$ cat config.mk
export PLATFORM = ihp-sg13g2
export DESIGN_NAME = demux4_reg
export DESIGN_NICKNAME = d
export VERILOG_FILES = /design/src/rtl/demux4_reg.sv
export SDC_FILE = /design/constraint.sdc
export NUM_CORES = 1
export LEC_CHECK = 0
export ABC_AREA = 1
export BUFFER_PORTS_ARGS = -buffer_cell sg13g2_buf_2
export CAP_MARGIN = 15
export CORE_UTILIZATION = 56
export CTS_CLUSTER_DIAMETER = 80
export CTS_CLUSTER_SIZE = 4
export DETAILED_ROUTE_END_ITERATION = 10
export PLACE_DENSITY = 0.89
export SKIP_LAST_GASP = 1
export SYNTH_ARGS = -nofsm -noshare
export SYNTH_HDL_FRONTEND = slang
export SYNTH_SLANG_ARGS = --single-unit
export TNS_END_PERCENT = 1
$ cat constraint.sdc
create_clock -name clk -period 2 [get_ports clk]
set_input_delay 0.2 -clock clk [delete_from_list [all_inputs] [get_ports clk]]
set_output_delay 0.2 -clock clk [all_outputs]
set_load 0.01 [all_outputs]
$ cat src/rtl/demux4_reg.sv
`default_nettype none
// ============================================================================
// Module      : demux4_reg
// Description : Registered 1-to-4 demultiplexer with valid/ready handshaking
//               and a one-entry holding register per output channel.
//               Optional per-channel drain counters: DEMUX4_REG_STATS_EN.
// Revision    : 1.0 - initial release
// ============================================================================
module demux4_reg #(
  parameter int WIDTH = 8
) (
  input  logic             clk,
  input  logic             rst_n,
  input  logic             in_valid,
  output logic             in_ready,
  input  logic [WIDTH-1:0] in_data,
  input  logic [1:0]       in_sel,
  output logic [3:0]       out_valid,
  input  logic [3:0]       out_ready,
  output logic [WIDTH-1:0] out0_data,
  output logic [WIDTH-1:0] out1_data,
  output logic [WIDTH-1:0] out2_data,
  output logic [WIDTH-1:0] out3_data
`ifdef DEMUX4_REG_STATS_EN
  ,
  input  logic             cnt_clr,
  output logic [31:0]      cnt_flat
`endif
);

  typedef enum logic {
    EMPTY = 1'b0,
    FULL  = 1'b1
  } state_t;

  logic       w_in_fire;
  logic [3:0] w_wr;
  logic [3:0] w_out_fire;

  // Gated with rst_n so no handshake can be offered while reset is held.
  assign in_ready   = rst_n & (~out_valid[in_sel] | out_ready[in_sel]);
  assign w_in_fire  = in_valid & in_ready;
  assign w_out_fire = out_valid & out_ready;

  generate
    for (genvar k = 0; k < 4; k++) begin : g_ch
      state_t           r_state;
      logic [WIDTH-1:0] r_data;

      assign w_wr[k] = w_in_fire & (in_sel == 2'(k));

      always_ff @(posedge clk or negedge rst_n) begin
        if (!rst_n) begin
          r_state <= EMPTY;
          r_data  <= '0;
        end else begin
          case (r_state)
            EMPTY: begin
              if (w_wr[k]) begin
                r_state <= FULL;
                r_data  <= in_data;
              end
            end
            FULL: begin
              // A write here implies the consumer drained this cycle.
              if (w_wr[k]) begin
                r_data <= in_data;
              end else if (w_out_fire[k]) begin
                r_state <= EMPTY;
              end
            end
            default: r_state <= EMPTY;
          endcase
        end
      end
    end
  endgenerate

  assign out_valid = {g_ch[3].r_state == FULL, g_ch[2].r_state == FULL,
                      g_ch[1].r_state == FULL, g_ch[0].r_state == FULL};
  assign out0_data = g_ch[0].r_data;
  assign out1_data = g_ch[1].r_data;
  assign out2_data = g_ch[2].r_data;
  assign out3_data = g_ch[3].r_data;

`ifdef DEMUX4_REG_STATS_EN
  generate
    for (genvar k = 0; k < 4; k++) begin : g_cnt
      logic [7:0] r_cnt;

      always_ff @(posedge clk or negedge rst_n) begin
        if (!rst_n) begin
          r_cnt <= '0;
        end else if (cnt_clr) begin
          r_cnt <= '0;
        end else if (w_out_fire[k] && (r_cnt != 8'hFF)) begin
          r_cnt <= r_cnt + 8'd1;
        end
      end
    end
  endgenerate

  assign cnt_flat = {g_cnt[3].r_cnt, g_cnt[2].r_cnt, g_cnt[1].r_cnt, g_cnt[0].r_cnt};
`endif

endmodule
`default_nettype wire

==> results.md, run 1 <==
Yosys:
- Measured against the total synthesized area, the mux share comes to 0%.
- The netlist uses 15 different library cells.
- The number of nets in the synthesized netlist is 202.
- The gate count after technology mapping is 185.
- After synthesis the netlist holds a flip-flop and latch count of 36.
- The post-synthesis share of cell area spent on and, or, nand and nor gates is 33.3%.
- The largest family of logic cells by synthesized area is simple AND/OR/NAND/NOR gates.
- The share of the synthesized netlist area taken by xor and xnor gates is 0%.
- Summed over all instances, the cell type with the most area after synthesis is dfrbpq_1.
- The mapped cell area is 0.00305 mm2.
- The share of synthesized area in the top cell type comes to 57.8%.
- Of the synthesized area, sequential elements account for 57.8%.
- The total of warnings raised by yosys is 1.
- The mean instance size in the synthesized netlist is 16.5 um2.
- Summing the areas of all compound-gate instances in the mapped netlist gives 1.66% of the synthesized area.
- By area the synthesized netlist is led by dfrbpq_1 58%, nand2_1 17%, nand4_1 13%.

Drt:
- The total length of routed Metal4 wires is 312 um.
- The routed length on Metal2 is 3060 um.
- For this run, the detailed router's first-pass iteration total came to 4.
- Dividing the detail-routed wire length by the instance count gives 24.1 um.
- Signal routing reaches up to Metal4.
- Using the TritonRoute via totals, the vias-per-cell ratio works out to 5.78.
- The iteration-0 DRC count of the detailed router is 159.
- The routed length on Metal3 is 2860 um.
- After detailed routing, the number of remaining DRC violations is 0.
- The final route contains 1498 vias.
- The residual antenna-violating net count after detailed routing is 0.
- The detailed-route wire length is 6230 um.

Floorplan:
- The number of tap cells added at floorplan is 0.
- The area of the die is 0.0118 mm2.
- From bottom edge to top edge, the die measures 109 um.
- The starting utilization of the core area is 57.9%.
- The number of primary I/O pins is 54.
- The standard-cell row count is 19.
- The die outline width is 109 um.
- The area inside the core boundary is 0.00527 mm2.

Critical path:
- The signal arrival time at the worst endpoint is 1.24 ns.
- The largest stage delay on the critical path is 0.18 ns.
- The worst register-to-register path has a setup slack of 0.86 ns.
- For the worst flop-to-flop path, the logic depth is 9.
- The endpoint type of the worst setup path is a register.
- Along the worst path, the maximum fanout reaches 6.
- Walking the worst path, the cells encountered are inv_1 > nor3_1 > nor2_1 > nand2_1 > a21oi_2 > buf_1 > buf_1 > nand4_1 > nand2_1.
- The cell with the largest stage delay on the worst path is dfrbpq_1.
- The start-to-end type of the worst setup path is register to register.
- At the worst endpoint, the required time is 2.09 ns.
- In this run the critical register-to-register path is launched from g_ch[0].r_state.
- The end of the worst register-to-register path is out0_data[6].
- The startpoint class of the critical path is a register.

Power and ir drop:
- In this run the power density over the cells is 494 mW/mm2.
- The leakage dissipation is 0.118 uW.
- Overall power consumption after layout is estimated at 1820 uW.
- The largest voltage drop on the vdd net is 0.0128 V.

STA:
- The total negative slack is 0 ns.
- For the pin with the worst max-slew slack, the measured transition is 0.224 ns.
- Measured against its own limit, the worst slew margin works out to 91.1%.
- The final count of hold timing violations is 0.
- The number of pins exceeding their max-slew limit in the final report is 0.
- The number of max-fanout violations in the final report came to 0.
- The worst clock skew is 0.00448 ns.
- The slack of the critical path is 0.858 ns.
- Setup repair after global routing left no endpoint under its margin.
- The final critical-path share of the clock period is 57.1%.
- The final critical-path required period is 1.14 ns.
- For this run, the top clock speed supported by timing is 875 MHz.
- Setup violations remaining at the end of the flow were counted as 0.

CTS:
- The CTS tree is built.
- Post-CTS timing repair inserted 0 buffers for setup.
- The clock transition time at the flip-flop clock pins of the worst setup and hold paths is 0.04 ns.
- The number of buffers on the longest clock path is 2.
- CTS built an H-tree with a depth of 3.
- At the later pin of the worst-skew pair, clock insertion delay measures 0.22 ns.
- The number of clock sinks is 36.
- In this run, post-CTS hold repair placed 0 buffers.
- The number of gates resized after CTS is 0.
- The tree is rooted in a buf_4.
- The CTS buffer count is 9.

Final layout:
- The filler cells instantiated in the layout total 261.
- At the end of the flow, the number of nets in the layout was 274.
- The post-layout instance count excluding filler cells is 259.
- The total inserted antenna cells is 0.
- The share of layout cells above drive strength 1 is 26.3%.
- The layout overhead on the synthesized area is 20.8%.

Global routing:
- The total overflow reported by the global router is 0.
- The largest net degree at the start of global routing is 9.
- The via count of the first global-routing pass is 1531.
- The first global-routing pass estimated 9930 um of wire.
- The total routing usage reported by global routing is 7.76%.
- The initial antenna violation count is 0.

Place:
- The final estimated routing congestion in global placement is 0.528.
- The setup slack after placement is 0.692 ns.
- Input and output buffers added on the ports amount to 53.
- The placed instance count is 246.
- After legalization and detailed placement, the total HPWL measured 5010 um.

Run:
- Across the run, the number of max-cap violations was 0.

Min path:
- The worst hold path begins at out_ready[1].
- The worst hold path was traced through 2 stages.
- The min-delay analysis places its worst path in the category input port to register.
- The terminating pin of the worst hold path is g_ch[1].r_state.

Status:
- The flow ran to the end, and the final reports show no timing, DRC or antenna violations.
[power breakdown]
group / internal [uW] / switching [uW]
clock: 170 / 155
combinational: 133 / 159
sequential: 1160 / 46.6
total: 1460 / 361
[worst max path at each step]
stage,start,endpoint,slack [ns],cells after the start
floorplan,in_sel[1],out0_data[0],1.01,8
global placement,rst_n,out1_data[4],0.74,7
detailed placement,rst_n,out1_data[3],0.69,7
CTS,g_ch[0].r_state,out0_data[6],0.86,9
global route,g_ch[0].r_state,out3_data[3],0.76,9
finish,g_ch[0].r_state,out0_data[6],0.86,9
[cells in the final DEF, fill, tap and decap left out]
cell type and n:
a21oi_2 1, buf_1 22, buf_2 54, buf_4 9
dfrbpq_1 36, inv_1 14, nand2_1 70, nand2_2 2
nand3_1 3, nand4_1 36, nor2_1 4, nor2_2 2
nor2b_1 1, nor3_1 1, o21ai_1 4
[synthesized netlist by cell type]
cell type	n
a21oi_2	1
buf_1	7
buf_2	5
buf_8	3
dfrbpq_1	36
inv_1	10
nand2_1	70
nand2_2	2
nand3_1	3
nand4_1	36
nor2_1	4
nor2_2	2
nor2b_1	1
nor3_1	1
o21ai_1	4
[worst max-delay path, delay by kind of cell, from the launching register on]
family                 cells  cell delay, ns
AOI/OAI and AO/OA          1            0.12
buffers and inverters      3            0.33
DFF                        1            0.18
and+or+nand+nor            5            0.39
[stage by stage]
step / utilization [%] / cell area, um2 / hold WS (ns)
after detailed placement: 67.0 / 3540 / 0.284
after floorplan: - / 3050 / 0.274
after global routing: 69.9 / 3690 / 0.103
after CTS: 69.9 / 3690 / 0.111
after global placement: 67.0 / 3540 / 0.282
final: 69.9 / 3690 / 0.120
[sequential cells by signal, summed over array words and instances (netlist names)]
signal        cells
out1_data         8
g_ch.r_state      4
out2_data         8
out0_data         8
out3_data         8
[metal layers]
layer   vias to the layer above  GRT usage, %
Metal5                        -             0
Metal4                        0         0.364
Metal1                      795             -
Metal3                       55          12.3
Metal2                      648          19.4
[kinds of logic after synthesis]
| group | after synthesis |
|---|---|
| AOI/OAI and AO/OA | 5 |
| buffers and inverters | 25 |
| DFF | 36 |
| and+or+nand+nor | 119 |
[area by class of cell]
| type | count | area (um2) | share of cell area, % |
|---|---|---|---|
| Sequential cell | 36 | 1760 | 47.8 |
| Multi-Input combinational cell | 124 | 1070 | 29.0 |
| Timing Repair Buffer | 76 | 650 | 17.6 |
| Clock buffer | 9 | 131 | 3.54 |
| Inverter | 10 | 54.4 | 1.48 |
| Clock inverter | 4 | 21.8 | 0.590 |
(Power assumes the default switching activity.)
==> run 2, diff against run 1 <==
--- a/config.mk
+++ b/config.mk
@@ -8,11 +8,11 @@
 export ABC_AREA = 1
 export BUFFER_PORTS_ARGS = -buffer_cell sg13g2_buf_2
 export CAP_MARGIN = 15
-export CORE_UTILIZATION = 56
+export CORE_UTILIZATION = 52
 export CTS_CLUSTER_DIAMETER = 80
 export CTS_CLUSTER_SIZE = 4
 export DETAILED_ROUTE_END_ITERATION = 10
-export PLACE_DENSITY = 0.89
+export PLACE_DENSITY = 0.83
 export SKIP_LAST_GASP = 1
 export SYNTH_ARGS = -nofsm -noshare
 export SYNTH_HDL_FRONTEND = slang
==> constraint.sdc (replaced) <==
create_clock -name clk -period 1.1 [get_ports clk]
set_input_delay 0.11 -clock clk [delete_from_list [all_inputs] [get_ports clk]]
set_output_delay 0.11 -clock clk [all_outputs]
set_load 0.01 [all_outputs]
==> results.md, run 2 (synthesis results as in run 1) <==
Status:
- The run finished with clean final reports.

Critical path:
- The critical path is of the register to register type.
- The signal arrival time at the worst endpoint is 1.16 ns.
- The slowest stage of the critical path is the dfrbpq_1 cell.
- The endpoint type of the worst setup path is a register.
- The cell with the most instances on the worst path is nand2_1.
- In this run the critical register-to-register path is launched from g_ch[2].r_state.
- The setup slack on the worst flop-to-flop path is 0.04 ns.
- The cell family contributing the most delay on the critical path is simple AND/OR/NAND/NOR gates.
- The critical path goes through nor2b_1 > nor2_1 > nand2_1 > a21oi_2 > buf_2 > buf_4 > nand4_1 > nand2_1.
- On the worst path, the slowest cell contributes a delay of 0.19 ns.
- The path depth of the worst reg2reg path is 8.
- The end of the worst register-to-register path is out2_data[0].
- STA puts the critical path data required time at 1.20 ns.
- The startpoint class of the critical path is a register.
- The maximum fanout along the worst path is 8.
- The worst path buffer plus inverter count is 2.

STA:
- The worst pin sits at a relative slew slack of 90.7%.
- Setup repair after global routing could not meet its margin everywhere.
- The final critical-path share of the clock period is 96.3%.
- The final count of hold timing violations is 0.
- Setup violations remaining at the end of the flow were counted as 0.
- The number of pins exceeding their max-slew limit in the final report was 0.
- The final critical-path required period is 1.06 ns.
- The number of max-fanout violations in the final report is 0.
- For the pin with the worst max-slew slack, the measured transition is 0.234 ns.
- Based on the critical path, the design can be clocked at up to 944 MHz.
- Across all hold checks on the routed design, the worst slack comes to 0.0340 ns.
- For the final database, setup skew stands at 0.00319 ns.

Floorplan:
- The y dimension of the die is 112 um.
- The die outline width is 112 um.
- The standard-cell row count is 19.
- The area of the die is 0.0125 mm2.
- The initial utilization of the core area, before any placement, comes to 55.7%.
- The number of primary I/O pins is 54.
- The design received a total of 0 well taps at floorplan.
- The floorplan step defined a core boundary enclosing 0.00548 mm2.

Final layout:
- The share of layout cells above drive strength 1 is 30.3%.
- The library cell used most frequently in the layout, excluding fill and tap cells, is nand2_1.
- The flip-flop and latch area is 0.00177 mm2.
- After the last flow step, the layout net total stands at 282.
- The multi-input combinational cells in the finished layout cover a total of 0.00107 mm2.
- The library cells used most frequently in the layout, excluding fill and tap cells, are 70 x nand2_1, 54 x buf_2, 36 x nand4_1, 34 x dfrbpq_1, 21 x buf_1.
- The number of fill cells is 280.
- The total inserted antenna cells is 0.
- The layout overhead on the synthesized area is 25.7%.
- The final core utilization is 70.0%.

Min path:
- The terminating pin of the worst hold path is g_ch[1].r_state.
- The worst min-delay path startpoint is out_ready[1].
- The kind of path behind the tightest hold check is input port to register.
- The worst hold path passes through 2 cells.

Place:
- The count of port buffers added during placement is 53.
- The detailed placement HPWL is 5280 um.
- The congestion estimate from routability-driven global placement came to 0.517.

Power and ir drop:
- Combinational logic burns 16.7% of the power.
- The share of power burned in registers is 65.1%.
- The leakage dissipation is 0.122 uW.
- Cell internal power was estimated by the tool at 2680 uW.
- The clock network is responsible for 18.2% of the overall power.
- Net switching is 20.5% of the power.
- The power per cell area is 878 mW/mm2.
- The worst-case IR drop observed on VDD is 0.00477 V.
- For this design the total switching power over the nets is 693 uW.

Drt:
- The detailed-route wire length is 6810 um.
- The routed length on Metal3 is 3040 um.
- After detailed routing, the average wire length per cell comes to 25.5 um.
- The residual antenna-violating net count after detailed routing is 0.
- The number of detailed-routing iterations run before antenna repair is 4.
- The iteration-0 DRC count of the detailed router is 102.
- Across all layers, the routed design uses 1572 vias.
- Detailed routing placed a total of 315 um of wire on Metal4.
- The DRC violation count after routing is 0.
- In the final routing, the length of wire on Metal2 measures 3430 um.
- The post-detailed-route via-to-cell ratio is 5.89.

CTS:
- The number of buffers on the longest clock path is 2.
- The CTS buffer count is 9.
- The number of clock sinks is 36.
- The number of buffers inserted for hold repair after clock tree synthesis is 0.
- CTS built an H-tree with a depth of 3.
- The source-to-sink clock delay at the later pin of the worst-skew pair is 0.22 ns.
- The clock transition time at the flip-flop clock pins of the worst setup and hold paths is 0.04 ns.
- The CTS tree is built.
- The clock tree root driver cell is buf_4.

Global routing:
- The initial antenna violation count is 0.
- The via count of the first global-routing pass came to 1561.
- The first global-routing pass estimated 10300 um of wire.
- Global routing used 7.78% of the available tracks across all layers.
- Entering global routing, the biggest net connects 9 pins.
- The total overflow reported by the global router is 0.

Run:
- The number of max-cap violations is 0.
-- run 2: stage by stage --
stage               cells  area [um2]  setup slack, ns  power [uW]  TNS [ns]
global route          267        3840          -0.0422        3510    -0.352
finish                267        3840           0.0408        3370         0
global placement      246        3560           0.0307        2730         0
CTS                   260        3730          0.00372        3380         0
detailed placement    246        3560          -0.0330        2760    -0.129
floorplan             185        3050            0.196        2440         0
-- run 2: final cells by class --
| type | count | share of cell area [%] |
|---|---|---|
| Multi-Input combinational cell | 124 | 27.8 |
| Clock buffer | 9 | 3.40 |
| Clock inverter | 4 | 0.567 |
| Inverter | 10 | 1.51 |
| Timing Repair Buffer | 84 | 20.6 |
| Sequential cell | 36 | 46.1 |
-- run 2: power groups by stage --
stage / clock network (uW) / logic (uW) / registers, uW
global placement: 0 / 523 / 2210
detailed placement: 0 / 548 / 2210
finish: 613 / 563 / 2200
CTS: 628 / 550 / 2200
floorplan: 0 / 196 / 2250
global route: 681 / 614 / 2220
-- run 2: metal layers --
metal | track usage (%) | share of wire (%)
Metal5 | 0 | 0.29
Metal4 | 0.270 | 4.6
Metal3 | 11.8 | 45
Metal2 | 20.0 | 50
-- run 2: how the worst max path moves through the flow --
stage                    startpoint            to  slack [ns]  cells after the start
floorplan                 in_sel[1]  out0_data[0]        0.20                      8
global placement          in_sel[0]  out2_data[0]        0.03                     11
detailed placement        in_sel[0]  out2_data[0]       -0.03                     11
CTS                 g_ch[2].r_state  out3_data[0]       0.004                      8
global route        g_ch[0].r_state  out3_data[7]       -0.04                      9
finish              g_ch[2].r_state  out2_data[0]        0.04                      8
-- run 2: what timing repair did --
action                                  in CTS  in global routing
pin swaps                                    1                  4
resized for setup                            2                 12
setup buffers                                1                  7
endpoints found under the setup margin       1                 33
-- run 2: worst register-to-register path, delay by kind of cell, from the launching register on --
family | cells | stage delay (ns)
and+or+nand+nor | 5 | 0.40
buffers and inverters | 2 | 0.23
DFF | 1 | 0.19
AOI/OAI and AO/OA | 1 | 0.12
==> run 3, diff against run 2 <==
--- a/config.mk
+++ b/config.mk
@@ -8,11 +8,11 @@
 export ABC_AREA = 1
 export BUFFER_PORTS_ARGS = -buffer_cell sg13g2_buf_2
 export CAP_MARGIN = 15
-export CORE_UTILIZATION = 52
+export CORE_UTILIZATION = 49
 export CTS_CLUSTER_DIAMETER = 80
 export CTS_CLUSTER_SIZE = 4
 export DETAILED_ROUTE_END_ITERATION = 10
-export PLACE_DENSITY = 0.83
+export PLACE_DENSITY = 0.79
 export SKIP_LAST_GASP = 1
 export SYNTH_ARGS = -nofsm -noshare
 export SYNTH_HDL_FRONTEND = slang
==> results.md, run 3 (synthesis results as in run 1) <==
Global routing:
- The initial antenna violation count is 0.
- Global routing consumed, on the Metal3 layer, 10.8% of the routing resources.
- The total overflow reported by the global router is 0.
- The highest-utilization routing layer at the global route stage is Metal2.
- The first global-routing pass estimated 9990 um of wire.
- Entering global routing, the biggest net connects 9 pins.
- The via count of the first global-routing pass is 1535.
- Global routing consumed, on the Metal4 layer, 0% of the routing resources.
- The Metal2 demand-to-capacity share in global routing is 19.6%.
- Global routing used 7.32% of the available tracks across all layers.

Drt:
- The detail route stage leaves a number of antenna-violating nets equal to 0.
- The detailed-route wire length is 6850 um.
- The DRC violation count after routing is 0.
- The post-detailed-route via-to-cell ratio is 5.67.
- Detailed routing inserted a total of 1598 vias.
- The detailed-route wire length per cell is 24.3 um.
- The iteration-0 DRC count of the detailed router is 145.
- The number of detailed-routing iterations run before antenna repair is 4.

STA:
- The final count of hold timing violations is 0.
- The worst path uses 97.3% of the clock period.
- The pin slew with the least headroom to its limit is 0.229 ns.
- The final-layout worst hold slack is 0.0242 ns.
- The final critical-path required period is 1.07 ns.
- Setup repair after global routing could not meet its margin everywhere.
- The number of max-fanout violations in the final report was 0.
- Headroom to the max-slew limit came out at 90.9%.
- The number of pins exceeding their max-slew limit in the final report was 0.
- Timing would allow up to 934 MHz.
- The number of failing setup endpoints in the final timing report is 0.
- The worst clock skew is 0.00493 ns.

CTS:
- Clock-pin slew was measured on the worst setup and hold paths at 0.04 ns.
- Hold repair after CTS inserted 0 buffers.
- The CTS buffer count is 9.
- The CTS tree is built.
- CTS placed an instance of buf_4 at the clock tree root.
- The source-to-sink clock delay at the later pin of the worst-skew pair is 0.22 ns.
- The number of clock sinks is 36.
- The number of buffers on the longest clock path is 2.
- The maximum level of the CTS H-tree is 3.

Floorplan:
- The y dimension of the die is 114 um.
- The number of tap cells added at floorplan is 0.
- The area inside the core boundary is 0.00591 mm2.
- The starting utilization of the core area is 51.6%.
- The standard-cell row count is 20.
- The number of primary I/O pins is 54.
- The die outline width is 114 um.
- The area of the die is 0.0130 mm2.

Place:
- Detailed placement finished with a half-perimeter wire length of 5150 um.
- The count of port buffers added during placement is 53.
- The final estimated routing congestion in global placement is 0.477.

Critical path:
- The setup slack on the worst flop-to-flop path is 0.03 ns.
- Among cell families on the critical path, the largest total delay comes from buffers and inverters.
- STA classifies the critical path startpoint as a register.
- The maximum fanout along the worst path is 2.
- In this run the critical register-to-register path is launched from g_ch[1].r_state.
- At the worst endpoint, the required time is 1.20 ns.
- The path depth of the worst reg2reg path is 12.
- The worst path buffer plus inverter count is 11.
- The slowest stage of the critical path belongs to the cell dfrbpq_2.
- The end of the worst register-to-register path is g_ch[1].r_state.
- The start-to-end type of the worst setup path is register to register.
- Traced cell by cell, the critical path runs through inv_2 > buf_1 > buf_1 > buf_1 > buf_1 > buf_1 > buf_1 > buf_1 > buf_1 > buf_1 > buf_1 > o21ai_1.
- The cell with the most instances on the worst path is buf_1.
- The largest single stage delay on the critical path is 0.19 ns.
- The worst setup path is captured at a register.
- Data arrives at the worst endpoint at 1.17 ns.

Min path:
- The path class of the tightest hold or removal check is input port to register.
- The worst min-delay path startpoint is out_ready[1].
- The terminating pin of the worst hold path is g_ch[1].r_state.
- The worst hold path cell count is 2.

Power and ir drop:
- The share of power burned in registers is 65.3%.
- The largest voltage drop on the vdd net is 0.0132 V.
- The internal power of the cells is 2680 uW.
- Of the total power, combinational logic draws 16.8%.
- The leakage dissipation is 0.143 uW.
- For this design the total switching power over the nets is 678 uW.
- Net switching is 20.2% of the power.
- The clock network power share is 17.9%.
- For this design the ratio of total power to cell area is 851 mW/mm2.

Status:
- The run finished with clean final reports.

Final layout:
- The most common cell after layout, fill and taps aside is nand2_1.
- Leaving out fill and tap cells, the most frequent cells in the layout are 69 x nand2_1, 56 x buf_2, 38 x buf_1, 36 x nand4_1, 33 x dfrbpq_1.
- Counting the fill cells in the layout gives 310.
- The layout overhead on the synthesized area is 29.4%.
- The final core utilization is 66.8%.
- The multi-input combinational cells in the finished layout cover a total of 0.00109 mm2.
- In the final layout, flip-flops and latches occupy 0.00177 mm2.
- The share of layout cells above drive strength 1 is 30.5%.
- The total inserted antenna cells is 0.
- The final layout net count is 297.

Run:
- The number of max-cap violations is 0.
-- run 3: final cells by class --
class	instances	share of cell area, %
clock inverter	4	0.551
inverter	10	1.61
sequential	36	44.8
multi-input combinational	124	27.6
clock buffer	9	3.31
timing repair buffer	99	22.1
-- run 3: metal layers --
layer   part of all wire, %  wire length, um  up-vias
Metal1                    -                -      847
Metal5                    0                0        -
Metal3                   42             2880       43
Metal2                   54             3680      708
Metal4                  4.2              285        0
-- run 3: worst max-delay path by stage --
stage	startpoint	endpoint	slack, ns	cells after the start
after floorplan	in_sel[1]	out0_data[0]	0.20	8
after global placement	in_sel[0]	out3_data[6]	0.02	10
after detailed placement	in_sel[0]	out3_data[6]	-0.03	10
after CTS	g_ch[2].r_state	in_ready	0.03	6
after global routing	g_ch[2].r_state	out1_data[3]	-0.04	9
final	g_ch[1].r_state	g_ch[1].r_state	0.03	12
-- run 3: stage by stage --
step / cells / instance area (um2) / power [uW] / TNS, ns / worst slack, ns
3_5_place_dp: 249 / 3580 / 2750 / -0.0303 / -0.0297
3_3_place_gp: 249 / 3580 / 2730 / 0 / 0.0229
6_report: 282 / 3950 / 3360 / 0 / 0.0298
2_1_floorplan: 185 / 3050 / 2440 / 0 / 0.196
5_1_grt: 282 / 3950 / 3520 / -0.303 / -0.0438
4_1_cts: 264 / 3750 / 3360 / 0 / 0.0349
-- run 3: worst reg2reg max path: stages (launching register included) --
cell and delay, ns:
dfrbpq_2 0.19, inv_2 0.04, buf_1 0.06, buf_1 0.06
buf_1 0.06, buf_1 0.06, buf_1 0.06, buf_1 0.07
buf_1 0.07, buf_1 0.06, buf_1 0.06, buf_1 0.07
o21ai_1 0.08
-- run 3: what timing repair did --
item / 4_1_cts / 5_1_grt
resized for setup: 1 / 16
setup endpoints to repair: 1 / 22
pin swaps: 1 / 6
setup buffers: 2 / 18
-- run 3: power groups by stage --
stage / clock network, uW / logic, uW / registers, uW
final: 602 / 564 / 2200
after global routing: 671 / 629 / 2220
after CTS: 613 / 545 / 2200
after detailed placement: 0 / 539 / 2210
after global placement: 0 / 523 / 2210
after floorplan: 0 / 196 / 2250
